### src/rtl/delay_port_arbiter.sv
`default_nettype none
// ============================================================================
// Module      : delay_port_arbiter
// Description : Round-robin arbiter sharing the delay_master request port
//               among n_req requesters, one transaction in flight at a time.
// Revision    : 1.0 - initial release
// ============================================================================
module delay_port_arbiter #(
    parameter int data_width = 16,
    parameter int n_req      = 4,
    parameter int timeout    = 255
) (
    input  logic                          clk,
    input  logic                          reset_n,
    input  logic [n_req-1:0]              rd_req,
    input  logic [n_req-1:0]              wr_req,
    input  logic [n_req*data_width-1:0]   req_handle,
    input  logic [n_req*data_width-1:0]   req_wr_data,
    input  logic [n_req*data_width-1:0]   req_wr_inc,
    output logic [n_req-1:0]              rd_ack,
    output logic [n_req-1:0]              wr_ack,
    output logic [data_width-1:0]         rd_data,
    output logic                          mem_read_req,
    output logic                          mem_write_req,
    output logic [data_width-1:0]         mem_handle,
    output logic [data_width-1:0]         mem_write_data,
    output logic [data_width-1:0]         mem_write_inc,
    input  logic [data_width-1:0]         mem_read_data,
    input  logic                          mem_read_valid,
    input  logic                          mem_write_ack,
    output logic                          busy,
    output logic                          error,
    input  logic                          clear_error
);

    localparam int                 c_idx_w    = $clog2(n_req);
    localparam logic [c_idx_w-1:0] c_last_rst = c_idx_w'(n_req - 1);
    localparam logic [7:0]         c_timeout  = 8'(timeout);

    typedef enum logic [1:0] {
        ST_IDLE  = 2'd0,
        ST_ISSUE = 2'd1,
        ST_WAIT  = 2'd2
    } state_t;

    state_t             r_state;
    logic [c_idx_w-1:0] r_last;
    logic [c_idx_w-1:0] r_idx;
    logic               r_op_wr;
    logic [7:0]         r_count;
    logic [n_req-1:0]   r_rd_mask;
    logic [n_req-1:0]   r_wr_mask;

    logic [n_req-1:0]   w_rd_pend;
    logic [n_req-1:0]   w_wr_pend;
    logic               w_found;
    logic               w_win_rd;
    logic [c_idx_w-1:0] w_win;
    int                 w_best;
    logic               w_done;

    // Winner is the pending requester at the smallest rotational distance past r_last.
    always_comb begin
        w_rd_pend = rd_req & ~r_rd_mask;
        w_wr_pend = wr_req & ~r_wr_mask;
        w_found   = 1'b0;
        w_win     = '0;
        w_win_rd  = 1'b0;
        w_best    = n_req;
        for (int i = 0; i < n_req; i++) begin
            if ((w_rd_pend[i] || w_wr_pend[i]) &&
                (((i + 2*n_req - int'(r_last) - 1) % n_req) < w_best)) begin
                w_best   = (i + 2*n_req - int'(r_last) - 1) % n_req;
                w_found  = 1'b1;
                w_win    = c_idx_w'(i);
                w_win_rd = w_rd_pend[i];
            end
        end
    end

    assign w_done = r_op_wr ? mem_write_ack : mem_read_valid;

    always_ff @(posedge clk or negedge reset_n) begin
        if (!reset_n) begin
            r_state        <= ST_IDLE;
            r_last         <= c_last_rst;
            r_idx          <= '0;
            r_op_wr        <= 1'b0;
            r_count        <= '0;
            r_rd_mask      <= '0;
            r_wr_mask      <= '0;
            rd_ack         <= '0;
            wr_ack         <= '0;
            rd_data        <= '0;
            mem_read_req   <= 1'b0;
            mem_write_req  <= 1'b0;
            mem_handle     <= '0;
            mem_write_data <= '0;
            mem_write_inc  <= '0;
            busy           <= 1'b0;
            error          <= 1'b0;
        end else begin
            rd_ack        <= '0;
            wr_ack        <= '0;
            mem_read_req  <= 1'b0;
            mem_write_req <= 1'b0;
            r_rd_mask     <= '0;
            r_wr_mask     <= '0;
            // A timeout later in this block overrides the clear.
            if (clear_error) begin
                error <= 1'b0;
            end
            case (r_state)
                ST_IDLE: begin
                    if (w_found) begin
                        r_idx          <= w_win;
                        r_last         <= w_win;
                        r_op_wr        <= !w_win_rd;
                        mem_handle     <= req_handle[int'(w_win)*data_width +: data_width];
                        mem_write_data <= req_wr_data[int'(w_win)*data_width +: data_width];
                        mem_write_inc  <= req_wr_inc[int'(w_win)*data_width +: data_width];
                        mem_read_req   <= w_win_rd;
                        mem_write_req  <= !w_win_rd;
                        busy           <= 1'b1;
                        r_state        <= ST_ISSUE;
                    end
                end
                ST_ISSUE: begin
                    r_count <= '0;
                    r_state <= ST_WAIT;
                end
                ST_WAIT: begin
                    if (w_done || (r_count == c_timeout)) begin
                        if (r_op_wr) begin
                            wr_ack[r_idx]    <= 1'b1;
                            r_wr_mask[r_idx] <= 1'b1;
                        end else begin
                            rd_ack[r_idx]    <= 1'b1;
                            r_rd_mask[r_idx] <= 1'b1;
                        end
                        if (!w_done) begin
                            rd_data <= '0;
                            error   <= 1'b1;
                        end else if (!r_op_wr) begin
                            rd_data <= mem_read_data;
                        end
                        busy    <= 1'b0;
                        r_state <= ST_IDLE;
                    end else begin
                        r_count <= r_count + 8'd1;
                    end
                end
                default: r_state <= ST_IDLE;
            endcase
        end
    end

endmodule
`default_nettype wire

### config.mk
export PLATFORM = ihp-sg13g2
export DESIGN_NAME = delay_port_arbiter
export DESIGN_NICKNAME = d
export VERILOG_FILES = /design/src/rtl/delay_port_arbiter.sv
export SDC_FILE = /design/constraint.sdc
export NUM_CORES = 1
export LEC_CHECK = 0
export BUFFER_PORTS_ARGS = -buffer_cell sg13g2_buf_4
export CORE_AREA = 20 20 206 209
export DETAILED_ROUTE_END_ITERATION = 10
export DIE_AREA = 0 0 226 229
export PLACE_DENSITY = 0.64
export REMOVE_ABC_BUFFERS = 1
export SETUP_SLACK_MARGIN = 0.3
export SYNTH_ARGS = -nofsm -noshare
export SYNTH_HDL_FRONTEND = slang
export SYNTH_SLANG_ARGS = --single-unit
### constraint.sdc
create_clock -name clk -period 2.1 [get_ports clk]
set_clock_uncertainty 0.2 [all_clocks]
set_input_delay 0.42 -clock clk [delete_from_list [all_inputs] [get_ports clk]]
set_output_delay 0.42 -clock clk [all_outputs]
set_load 0.02 [all_outputs]
# Yosys cells after proc, flatten, opt, wreduce, memory -nomap -nowiden
# Index checks and enable logic that the tools add are counted.
classes:
  shift: 3
  reduce_logical: 23
  n_mul: 0
  n_eq_ne: 7
  muxes: 41
  bitwise: 8
  add_sub_neg: 9
  magnitude_cmp: 6
  div: 0
ops:
  columns: ["cell", "n"]
  rows:
  - ["variable part select 64 x 7 -> 16 bit", 3]
  - ["< comparator 3 x 32 -> 1 bit", 3]
  - ["2-to-1 mux 32 bit", 3]
  - ["2-to-1 mux 16 bit", 2]
  - ["2-to-1 mux 4 bit", 6]
  - ["subtractor 5 x 2 -> 6 bit, second input constant", 4]
  - ["2-to-1 mux 1 bit", 21]
  - ["subtractor 4 x 2 -> 5 bit, first input constant", 4]
  - ["one-hot mux 8 bit (2 select lines)", 1]
  - ["adder 8 x 1 -> 8 bit, second input constant", 1]
  - ["AND 4 bit", 2]
  - ["equality test 8 bit, second input constant", 1]
  - ["2-to-1 mux 2 bit", 4]
  - ["2-to-1 mux 8 bit", 1]
  - ["!= test 2 bit, second input constant", 4]
  - ["NOT 4 bit", 2]
  - ["OR reduction 2 bit", 4]
  - ["one-hot mux 2 bit (3 select lines)", 1]
  - ["AND reduction 2 bit", 3]
  - ["AND reduction 3 bit", 2]
  - ["logical AND 1 bit", 5]
  - ["logical OR 1 bit", 5]
  - ["AND 1 bit", 4]
  - ["< comparator 3 x 4 -> 1 bit, second input constant", 1]
  - ["9 further kinds", 10]
totals:
  wordCells: 112
  regBits: 91
  memories: 0
  mem_bits_rw: 0
  out_inout_bits: 76
  latch_bits: 0
  rom_bits: 0

# Depth between registers and ports, before layout
# Gate-level depths: netlist of the first run.
logic_depth:
  ltp_word: 19
  mapped_depth: 11
  mapped_depth_nobuf: 7

# Least setup slack after synthesis of the first run
# No wires, ideal clock.
synth_path:
  kind: "in2reg"
  startpoint: "input port rd_req[2]"
  endpoint: "register mem_write_data[0]"
  arrival_time_ns: 1.301
  required_time_ns: 1.775
  setup_slack_ns: 0.474
  cell_stages: 9
  path_cell_list: "nor2b_2 > o21ai_1 > a221oi_1 > buf_2 > nand2_1 > buf_4 > buf_8 > a221oi_1 > o21ai_1"
synth_via:
  elab_chain_len: 8
synth_lines:
  columns: ["element", "line_no", "source"]
  rows:
  - ["start, declared", "15", "input logic [n_req-1:0] rd_req,"]
  - ["AND 4 bit *", "64", "w_rd_pend = rd_req & ~r_rd_mask;"]
  - ["logical OR 1 bit *", "71", "if ((w_rd_pend[i] || w_wr_pend[i]) &&"]
  - ["logical AND 1 bit *", "71", null]
  - ["2-to-1 mux 32 bit", "71", null]
  - ["< comparator 3 x 32 -> 1 bit", "72", "(((i + 2*n_req - int'(r_last) - 1) % n_req) < w_best)) begin"]
  - ["logical AND 1 bit", "71", null]
  - ["2-to-1 mux 2 bit or 2-to-1 mux 1 bit (tied branches)", "71", null]
  - ["variable part select 64 x 7 -> 16 bit or AND reduction 2 bit (tied branches)", null, null]
  - ["end signal, assigned", "120", "mem_write_data <= req_wr_data[int'(w_win)*data_width +: data_width];"]
  - ["end, declared", "26", "output logic [data_width-1:0] mem_write_data,"]
# Every way passes the cells marked *; elsewhere a longest branch is shown, timed or not.
# A chain may end at the register's enable or synchronous reset.

# Final worst setup path of the first run
layout_path:
  startpoint: "input port rd_req[2]"
  endpoint: "register mem_write_data[6]"
# The elaborated chain is that of the path after synthesis.

==> impl_metrics.ini, run 1 <==
[cts]
root_buffer = buf_8
hold_buffers = 0
tritoncts = done
clk_path_buf_depth = 2
cts_max_level = 4
cts-buffers-inserted = 17
clkSinkCount = 91
clk_latency_ns = 0.30
clk_pin_slew_ns = 0.03

[layout]
insertedDiodeCount = 0
area_growth_pct = 51.8
utilization_pct = 44.9
drive_gt1_share_pct = 34.6
fillers = 2099
nNetsFinal = 1264

[worst_setup_path]
cp_cell_sequence = buf_4 -> nor2b_2 -> o21ai_1 -> a221oi_1 -> buf_2 -> buf_4 -> buf_2 -> buf_4 -> a21oi_1 -> o21ai_1 -> o21ai_1
worstSetupPathType = primary input to flop
cpMaxStageDelayCell = a221oi_1
cp-end-kind = flop
crit_required_ns = 2.08
rr_startpoint = r_wr_mask[1]
max_stage_delay_ns = 0.21
critPathLaunchType = primary input
crit_path_start = rd_req[2]
arrival_ns = 1.71
worstPathMaxFanout = 8

[power]
power_uw = 9710
power_density_nw_per_um2 = 628
leakage_uw = 1.31
vdd_ir_drop_max_mv = 7.12

[synth]
ys_top_cells_by_count = o21ai_1 (121), dfrbpq_1 (91), inv_1 (77), nand2_1 (65), a21oi_1 (64)
synth-seq-cells = 91
ys_seq_area_share_pct = 43.8
ys_warn_count = 1
synth_xor_area_share_pct = 0
synth_flop_cell = dfrbpq_1
yosysMostFrequentCell = o21ai_1
synth_comb_area_leader = compound AO/OA/AOI/OAI gates
synth-compound-area-share_pct = 32.6
syn-cell-area_um2 = 10200
synth-simple-area-share_pct = 10.5
syn_avg_cell_area_um2 = 15.2
synth_area_leaders = dfrbpq_1 (44%), o21ai_1 (11%), a221oi_1 (7.4%)
yosys.cell_types.count = 32
muxShareOfSynthArea_pct = 0.356
yosysTopAreaCellShare_pct = 43.8
yosysTopAreaCell = dfrbpq_1
syn-instance-count = 670

[timing]
fin_crit_sh_pct = 82.4
slew_viol_final = 0
period_minus_slack_ns = 1.73
slew_headroom_pct = 90.0
hold_viol_final = 0
fmax_mhz = 578
setup_slack_ns = 0.369
worst_pin_slew_ns = 0.250
tns_ns = 0
setup_viol = 0
drv_fanout = 1
rsz0062_at_grt = false

[die]
die_y_um = 229
die_w_um = 226
core_um2 = 34400
taps = 0
start_util_pct = 29.6
rows = 49
dieArea_um2 = 51800
io_pins = 297

[route]
wirelength_um = 33800
routed_via_density = 5.88
drt-initial-drc-count = 310
first_pass_iters = 5
vias = 6155
route.detailed.drc = 0
detail_route.wl_per_cell_um = 32.3
drtAntennaViolNets = 0

[placed_design]
numPortBuffers = 296
dp_hpwl_um = 28700
post-place-ws_ns = -0.0214
place_congestion = 0.631

[worst_hold_path]
hp-start = clear_error
min_path_type = primary input to flop

[global_routing]
track_usage_pct = 8.59
overflow = 0
grt_pass1_vias = 6592
grt_max_degree = 17
grt_pass1_wl_um = 49200
antenna_found_initial = 0

[flow_run]
maxCapViolCount = 0

[status]
status = finished, violations left
violations = max-fanout violations
-- registers in the layout (all words and copies together), names as in the netlist --
| signal | count |
|---|---|
| mem_write_data | 16 |
| mem_write_inc | 16 |
| r_count | 8 |
| mem_read_req | 1 |
| r_rd_mask | 4 |
| busy | 1 |
| mem_write_req | 1 |
| rd_data | 16 |
| error | 1 |
| r_wr_mask | 4 |
| r_state | 2 |
| r_last | 2 |
| r_op_wr | 1 |
| r_idx | 2 |
| mem_handle | 16 |
-- cell type report --
class	instances	area, um^2	share of cell area [%]
timing repair buffer	419	5360	34.7
sequential	91	4460	28.8
multi-input combinational	435	4430	28.6
clock buffer	17	749	4.85
inverter	79	437	2.83
clock inverter	5	27.2	0.176
-- critical path: cells and delay by family --
kind | cells | cell delay [ns]
AND/OR/NAND/NOR | 1 | 0.17
AO/OA/AOI/OAI | 5 | 0.58
buffers and inverters | 5 | 0.55
-- what timing repair did --
item / CTS / global route
resized for setup: 1 / 8
setup buffers: 1 / 9
pin swaps: 2 / 7
setup endpoints to repair: 23 / 45
-- per-layer routing --
layer,track usage [%],up-vias,share of wire (%),wire length [um]
Metal5,0,-,0,0
Metal2,19.9,2833,49,16700
Metal3,15.0,124,48,16300
Metal1,-,3198,-,-
Metal4,0,0,2.3,772
-- through the flow --
stage,instance area (um^2),hold WS [ns],std cells
2_1_floorplan,9320,0.0882,605
3_3_place_gp,14600,0.0750,1013
3_5_place_dp,14600,0.0815,1014
4_1_cts,15400,0.0472,1037
5_1_grt,15500,0.0376,1046
6_report,15500,0.0703,1046
-- worst paths after layout --
kind / endpoint / slack [ns] / depth (start not counted)
setup reg to reg: mem_write_data[6] / 0.37 / 10
max in group asynchronous: r_wr_mask[3] / 1.04 / 3
hold reg to reg: mem_write_data[1] / 0.09 / 2
hold / removal: error / 0.07 / 2
min in group asynchronous: error / 0.13 / 1
setup / recovery: mem_write_data[6] / 0.37 / 11
-- cells by family after synthesis --
logic type | count (synthesis)
buffers and inverters | 144
flip-flops | 91
AND/OR/NAND/NOR | 123
AO/OA/AOI/OAI | 310
multiplexers | 2
-- cell usage in the layout (no fill, tap or decap), drive strengths merged, types with 2 or more instances in the layout --
| master | n |
|---|---|
| a21o | 54 |
| a21oi | 64 |
| a221oi | 52 |
| a22oi | 19 |
| and2 | 6 |
| buf | 436 |
| dfrbpq | 91 |
| inv | 84 |
| mux2 | 2 |
| nand2 | 66 |
| nand2b | 9 |
| nand3 | 3 |
| nand4 | 3 |
| nor2 | 6 |
| nor2b | 7 |
| nor3 | 9 |
| nor4 | 9 |
| o21ai | 121 |
| or2 | 3 |
-- power breakdown --
group | switching (uW) | internal [uW] | total [uW]
combinational | 2410 | 1920 | 4330
sequential | 311 | 3380 | 3690
clock | 541 | 1150 | 1690
total | 3270 | 6450 | 9710
Power figures use the tool's default switching activity.
==> run 2, diff against run 1 <==
==> constraint.sdc (replaced) <==
create_clock -name clk -period 1.7 [get_ports clk]
set_clock_uncertainty 0.2 [all_clocks]
set_input_delay 0.34 -clock clk [delete_from_list [all_inputs] [get_ports clk]]
set_output_delay 0.34 -clock clk [all_outputs]
set_load 0.02 [all_outputs]
==> impl_metrics.ini, run 2 (synthesis results as in run 1) <==
[cts]
clk_path_buf_depth = 2
clk_pin_slew_ns = 0.03
cts-buffers-inserted = 17
clk_latency_ns = 0.30
cts_max_level = 4
root_buffer = buf_8
clkSinkCount = 91
tritoncts = done

[timing]
fin_crit_sh_pct = 96.6
drv_fanout = 1
rsz0062_at_grt = true
period_minus_slack_ns = 1.64
slew_headroom_pct = 89.5
worst_pin_slew_ns = 0.263
setup_slack_ns = 0.0570
slew_viol_final = 0
setup_viol = 0
hold_ws_ns = 0.0359
hold_viol_final = 0
fmax_mhz = 609

[global_routing]
antenna_found_initial = 0
track_usage_pct = 8.88
grt_pass1_vias = 6737
overflow = 0
grt_pass1_wl_um = 50700
grt_max_degree = 17

[route]
route.detailed.drc = 0
first_pass_iters = 5
routed_via_density = 5.88
drtAntennaViolNets = 0
vias = 6492
wirelength_um = 35600
drt-initial-drc-count = 300
detail_route.wl_per_cell_um = 32.3

[die]
rows = 49
taps = 0
start_util_pct = 29.6
dieArea_um2 = 51800
io_pins = 297
die_w_um = 226
core_um2 = 34400
die_y_um = 229

[worst_setup_path]
worstSetupPathType = flop to flop
crit_required_ns = 1.68
critPathLaunchType = flop
rr_startpoint = r_wr_mask[1]
crit_path_start = r_wr_mask[1]
cp-end-kind = flop
worstPathMaxFanout = 8
arrival_ns = 1.62

[power]
p_seq_share_pct = 33.3
leakage_uw = 1.25
clockPowerShare_pct = 15.4
combPwrFrac_pct = 51.3
power_density_nw_per_um2 = 801
p_sw_uw = 4350
internal_power_uw = 9330
p_sw_share_pct = 31.8
power_uw = 13700
vdd_ir_drop_max_mv = 13.1

[layout]
post_layout_nonfiller_instances = 1104
drive_gt1_share_pct = 42.1
area_growth_pct = 67.8
insertedDiodeCount = 0
mostFrequentLayoutCell = buf_4
layout_common_cells = buf_4 (315), o21ai_1 (121), inv_1 (82)
nNetsFinal = 1322
fillers = 1989

[placed_design]
numPortBuffers = 296
dp_hpwl_um = 29300
place_congestion = 0.629
post-place-ws_ns = -0.219
place_inst = 1038

[worst_hold_path]
hp-start = mem_read_data[15]
min_path_type = primary input to flop

[flow_run]
maxCapViolCount = 0

[status]
status = finished, violations left
violations = max-fanout violations
run 2: changes by cell type in the layout (fill, tap and decap cells not counted), sizes merged:
cell | before | now
dlygate4sd3 | 0 | 2
buf | 436 | 492
run 2: final timing paths:
check	endpoint	slack [ns]	cells past startpoint
max	mem_handle[1]	0.06	9
min	rd_data[15]	0.04	3
max reg2reg	mem_handle[1]	0.06	9
min reg2reg	mem_write_data[8]	0.08	2
max in group asynchronous	r_rd_mask[3]	0.72	3
min in group asynchronous	mem_write_data[8]	0.06	1
run 2: layout make-up:
type / count / area [um^2] / area share (%)
Clock buffer: 17 / 749 / 4.38
Inverter: 79 / 437 / 2.56
Timing Repair Buffer: 477 / 6830 / 40.0
Multi-Input combinational cell: 435 / 4560 / 26.7
Clock inverter: 5 / 27.2 / 0.159
Sequential cell: 91 / 4480 / 26.2
run 2: layer usage:
| layer | wire length, um | vias to the layer above | GRT usage [%] |
|---|---|---|---|
| Metal2 | 17400 | 2985 | 20.6 |
| Metal4 | 1030 | 5 | 0 |
| Metal3 | 17100 | 185 | 15.5 |
| Metal5 | 17 | - | 0 |
| Metal1 | - | 3317 | - |
run 2: what timing repair did:
item / CTS / global route
endpoints found under the setup margin: 80 / 82
hold buffers: 1 / 1
gates resized for setup: 48 / 53
pin swaps: 67 / 79
endpoints found under the hold margin: 1 / 1
setup buffers: 15 / 27
run 2: power groups by stage:
stage / registers, uW / logic (uW) / clock network (uW)
floorplan: 4900 / 2270 / 0
global placement: 4550 / 6050 / 0
detailed placement: 4570 / 6090 / 0
CTS: 4560 / 6540 / 2140
global route: 4630 / 7590 / 2240
finish: 4560 / 7030 / 2100
run 2: critical path, stage by stage (launching register included):
cell	delay (ns)
dfrbpq_1	0.18
nand2b_2	0.11
a221oi_1	0.11
a221oi_1	0.21
buf_2	0.16
nand2_2	0.09
buf_8	0.12
buf_16	0.08
a221oi_1	0.16
o21ai_1	0.09
run 2: through the flow:
stage / utilization (%) / setup TNS, ns / area, um^2
final: 49.7 / 0 / 17100
after global routing: 49.7 / -0.318 / 17100
after CTS: 47.9 / 0 / 16500
after detailed placement: 44.4 / -8.71 / 15300
after global placement: 44.4 / -7.88 / 15300
after floorplan: - / -119.74 / 9320
==> run 3, diff against run 2 <==
--- a/config.mk
+++ b/config.mk
@@ -6,9 +6,9 @@
 export NUM_CORES = 1
 export LEC_CHECK = 0
 export BUFFER_PORTS_ARGS = -buffer_cell sg13g2_buf_4
-export CORE_AREA = 20 20 206 209
+export CORE_AREA = 20 20 152 285
 export DETAILED_ROUTE_END_ITERATION = 10
-export DIE_AREA = 0 0 226 229
+export DIE_AREA = 0 0 172 305
 export PLACE_DENSITY = 0.64
 export REMOVE_ABC_BUFFERS = 1
 export SETUP_SLACK_MARGIN = 0.3
==> impl_metrics.ini, run 3 (synthesis results as in run 1) <==
[layout]
mostFrequentLayoutCell = buf_4
fin_area_um2 = 17600
insertedDiodeCount = 0
nNetsFinal = 1332
layout_common_cells = buf_4 (311), o21ai_1 (121), buf_1 (81)
post_layout_nonfiller_instances = 1114
area_growth_pct = 72.3
drive_gt1_share_pct = 42.4

[cts]
root_buffer = buf_8
clkSinkCount = 91
cts_max_level = 4
clk_latency_ns = 0.30
clk_path_buf_depth = 2
tritoncts = done
clk_pin_slew_ns = 0.03
cts-buffers-inserted = 17

[timing]
setup_slack_ns = 0.119
fmax_mhz = 633
slew_viol_final = 0
slew_headroom_pct = 89.9
drv_fanout = 1
rsz0062_at_grt = true
setup_viol = 0
fin_crit_sh_pct = 93.0
period_minus_slack_ns = 1.58
hold_viol_final = 0
worst_pin_slew_ns = 0.254

[route]
wirelength_um = 36500
routed_via_density = 6.03
drt-initial-drc-count = 425
detail_route.wl_per_cell_um = 32.7
vias = 6716
first_pass_iters = 4
drtAntennaViolNets = 0
route.detailed.drc = 0

[worst_setup_path]
worstSetupPathType = flop to flop
crit_required_ns = 1.67
cpMaxStageDelayCell = dfrbpq_1
cp-end-kind = flop
arrival_ns = 1.55
worstPathMaxFanout = 8
cp_top_family = compound AO/OA/AOI/OAI gates
cp_cell_sequence = nor2b_2 -> buf_1 -> or2_1 -> o21ai_1 -> a22oi_1 -> buf_8 -> buf_16 -> buf_16 -> a221oi_1 -> o21ai_1
critPathLaunchType = flop
max_stage_delay_ns = 0.22
crit_buf_inv = 4

[die]
core_um2 = 34300
dieArea_um2 = 52500
start_util_pct = 29.7
die_w_um = 172
io_pins = 297
rows = 69
taps = 0
die_y_um = 305

[status]
violations = max-fanout violations
status = finished, violations left

[global_routing]
grt_pass1_vias = 6541
antenna_found_initial = 0
grt_max_degree = 17
track_usage_pct = 9.24
grt_pass1_wl_um = 51800
overflow = 0

[worst_hold_path]
min_path_type = primary input to flop

[placed_design]
post-place-ws_ns = -0.239
numPortBuffers = 296
dp_hpwl_um = 30200
placed_area_um2 = 15500
place_inst = 1049
place_congestion = 0.615

[power]
power_density_nw_per_um2 = 811
vdd_ir_drop_max_mv = 12.9
leakage_uw = 1.22

[flow_run]
maxCapViolCount = 0
run 3: cell types whose count changed in the layout (fill, tap and decap cells not counted), moves of 2 or more:
cell / delta
dfrbpq_1: +2
buf_4: -4
buf_16: +9
buf_8: +5
a21oi_1: +2
nor2b_1: +2
dfrbpq_2: -2
buf_2: -2
buf_1: +2
inv_2: +2
nor2b_2: -2
a21oi_2: -2
inv_1: -3
run 3: worst paths after layout:
kind | start | slack [ns] | to | cells after the start
setup / recovery | r_wr_mask[2] | 0.12 | mem_write_inc[14] | 10
hold / removal | mem_read_data[8] | 0.03 | rd_data[8] | 3
setup reg to reg | r_wr_mask[2] | 0.12 | mem_write_inc[14] | 10
hold reg to reg | mem_write_data[14] | 0.08 | mem_write_data[14] | 2
max in group asynchronous | reset_n | 0.51 | r_count[2] | 4
min in group asynchronous | reset_n | 0.22 | mem_write_data[11] | 2
run 3: layout make-up:
class / count / area, um^2
inverters: 79 / 454
clock buffers: 17 / 749
multi-input cells: 435 / 4540
fillers: 1978 / 16800
clock inverters: 5 / 27.2
repair buffers: 487 / 7300
flip-flops and latches: 91 / 4480
run 3: through the flow:
stage               util [%]  total power [uW]  hold WS [ns]  setup TNS, ns
floorplan                  -              7180        0.0882        -119.74
global placement        45.1             10800        0.0746          -7.45
detailed placement      45.2             10800        0.0787          -8.26
CTS                     49.9             13900      0.000368              0
global route            51.2             15000       0.00263              0
finish                  51.2             14200        0.0329              0
run 3: worst reg2reg max path, delay by kind of cell, from the launching register on:
kind / cells / stage delay (ns)
compound gates: 4 / 0.52
buf+inv: 4 / 0.36
flops: 1 / 0.22
simple gates: 2 / 0.17
run 3: per-layer routing:
metal | part of all wire (%) | wire length, um | up-vias | global-route usage, %
Metal4 | 4.2 | 1530 | 0 | 0.0422
Metal1 | - | - | 3339 | -
Metal2 | 53 | 19400 | 3138 | 24.1
Metal3 | 43 | 15500 | 239 | 13.8
Metal5 | 0 | 0 | - | 0
run 3: power by group:
part           internal, uW  switching, uW
clock network          1420            696
registers              4180            381
logic                  4130           3430
total                  9730           4510
run 3: what timing repair did:
item,in CTS,in global routing
gates resized for setup,81,32
setup buffers,20,21
setup endpoints to repair,78,83
hold buffers,2,0
endpoints found under the hold margin,2,0
pin swaps,79,45
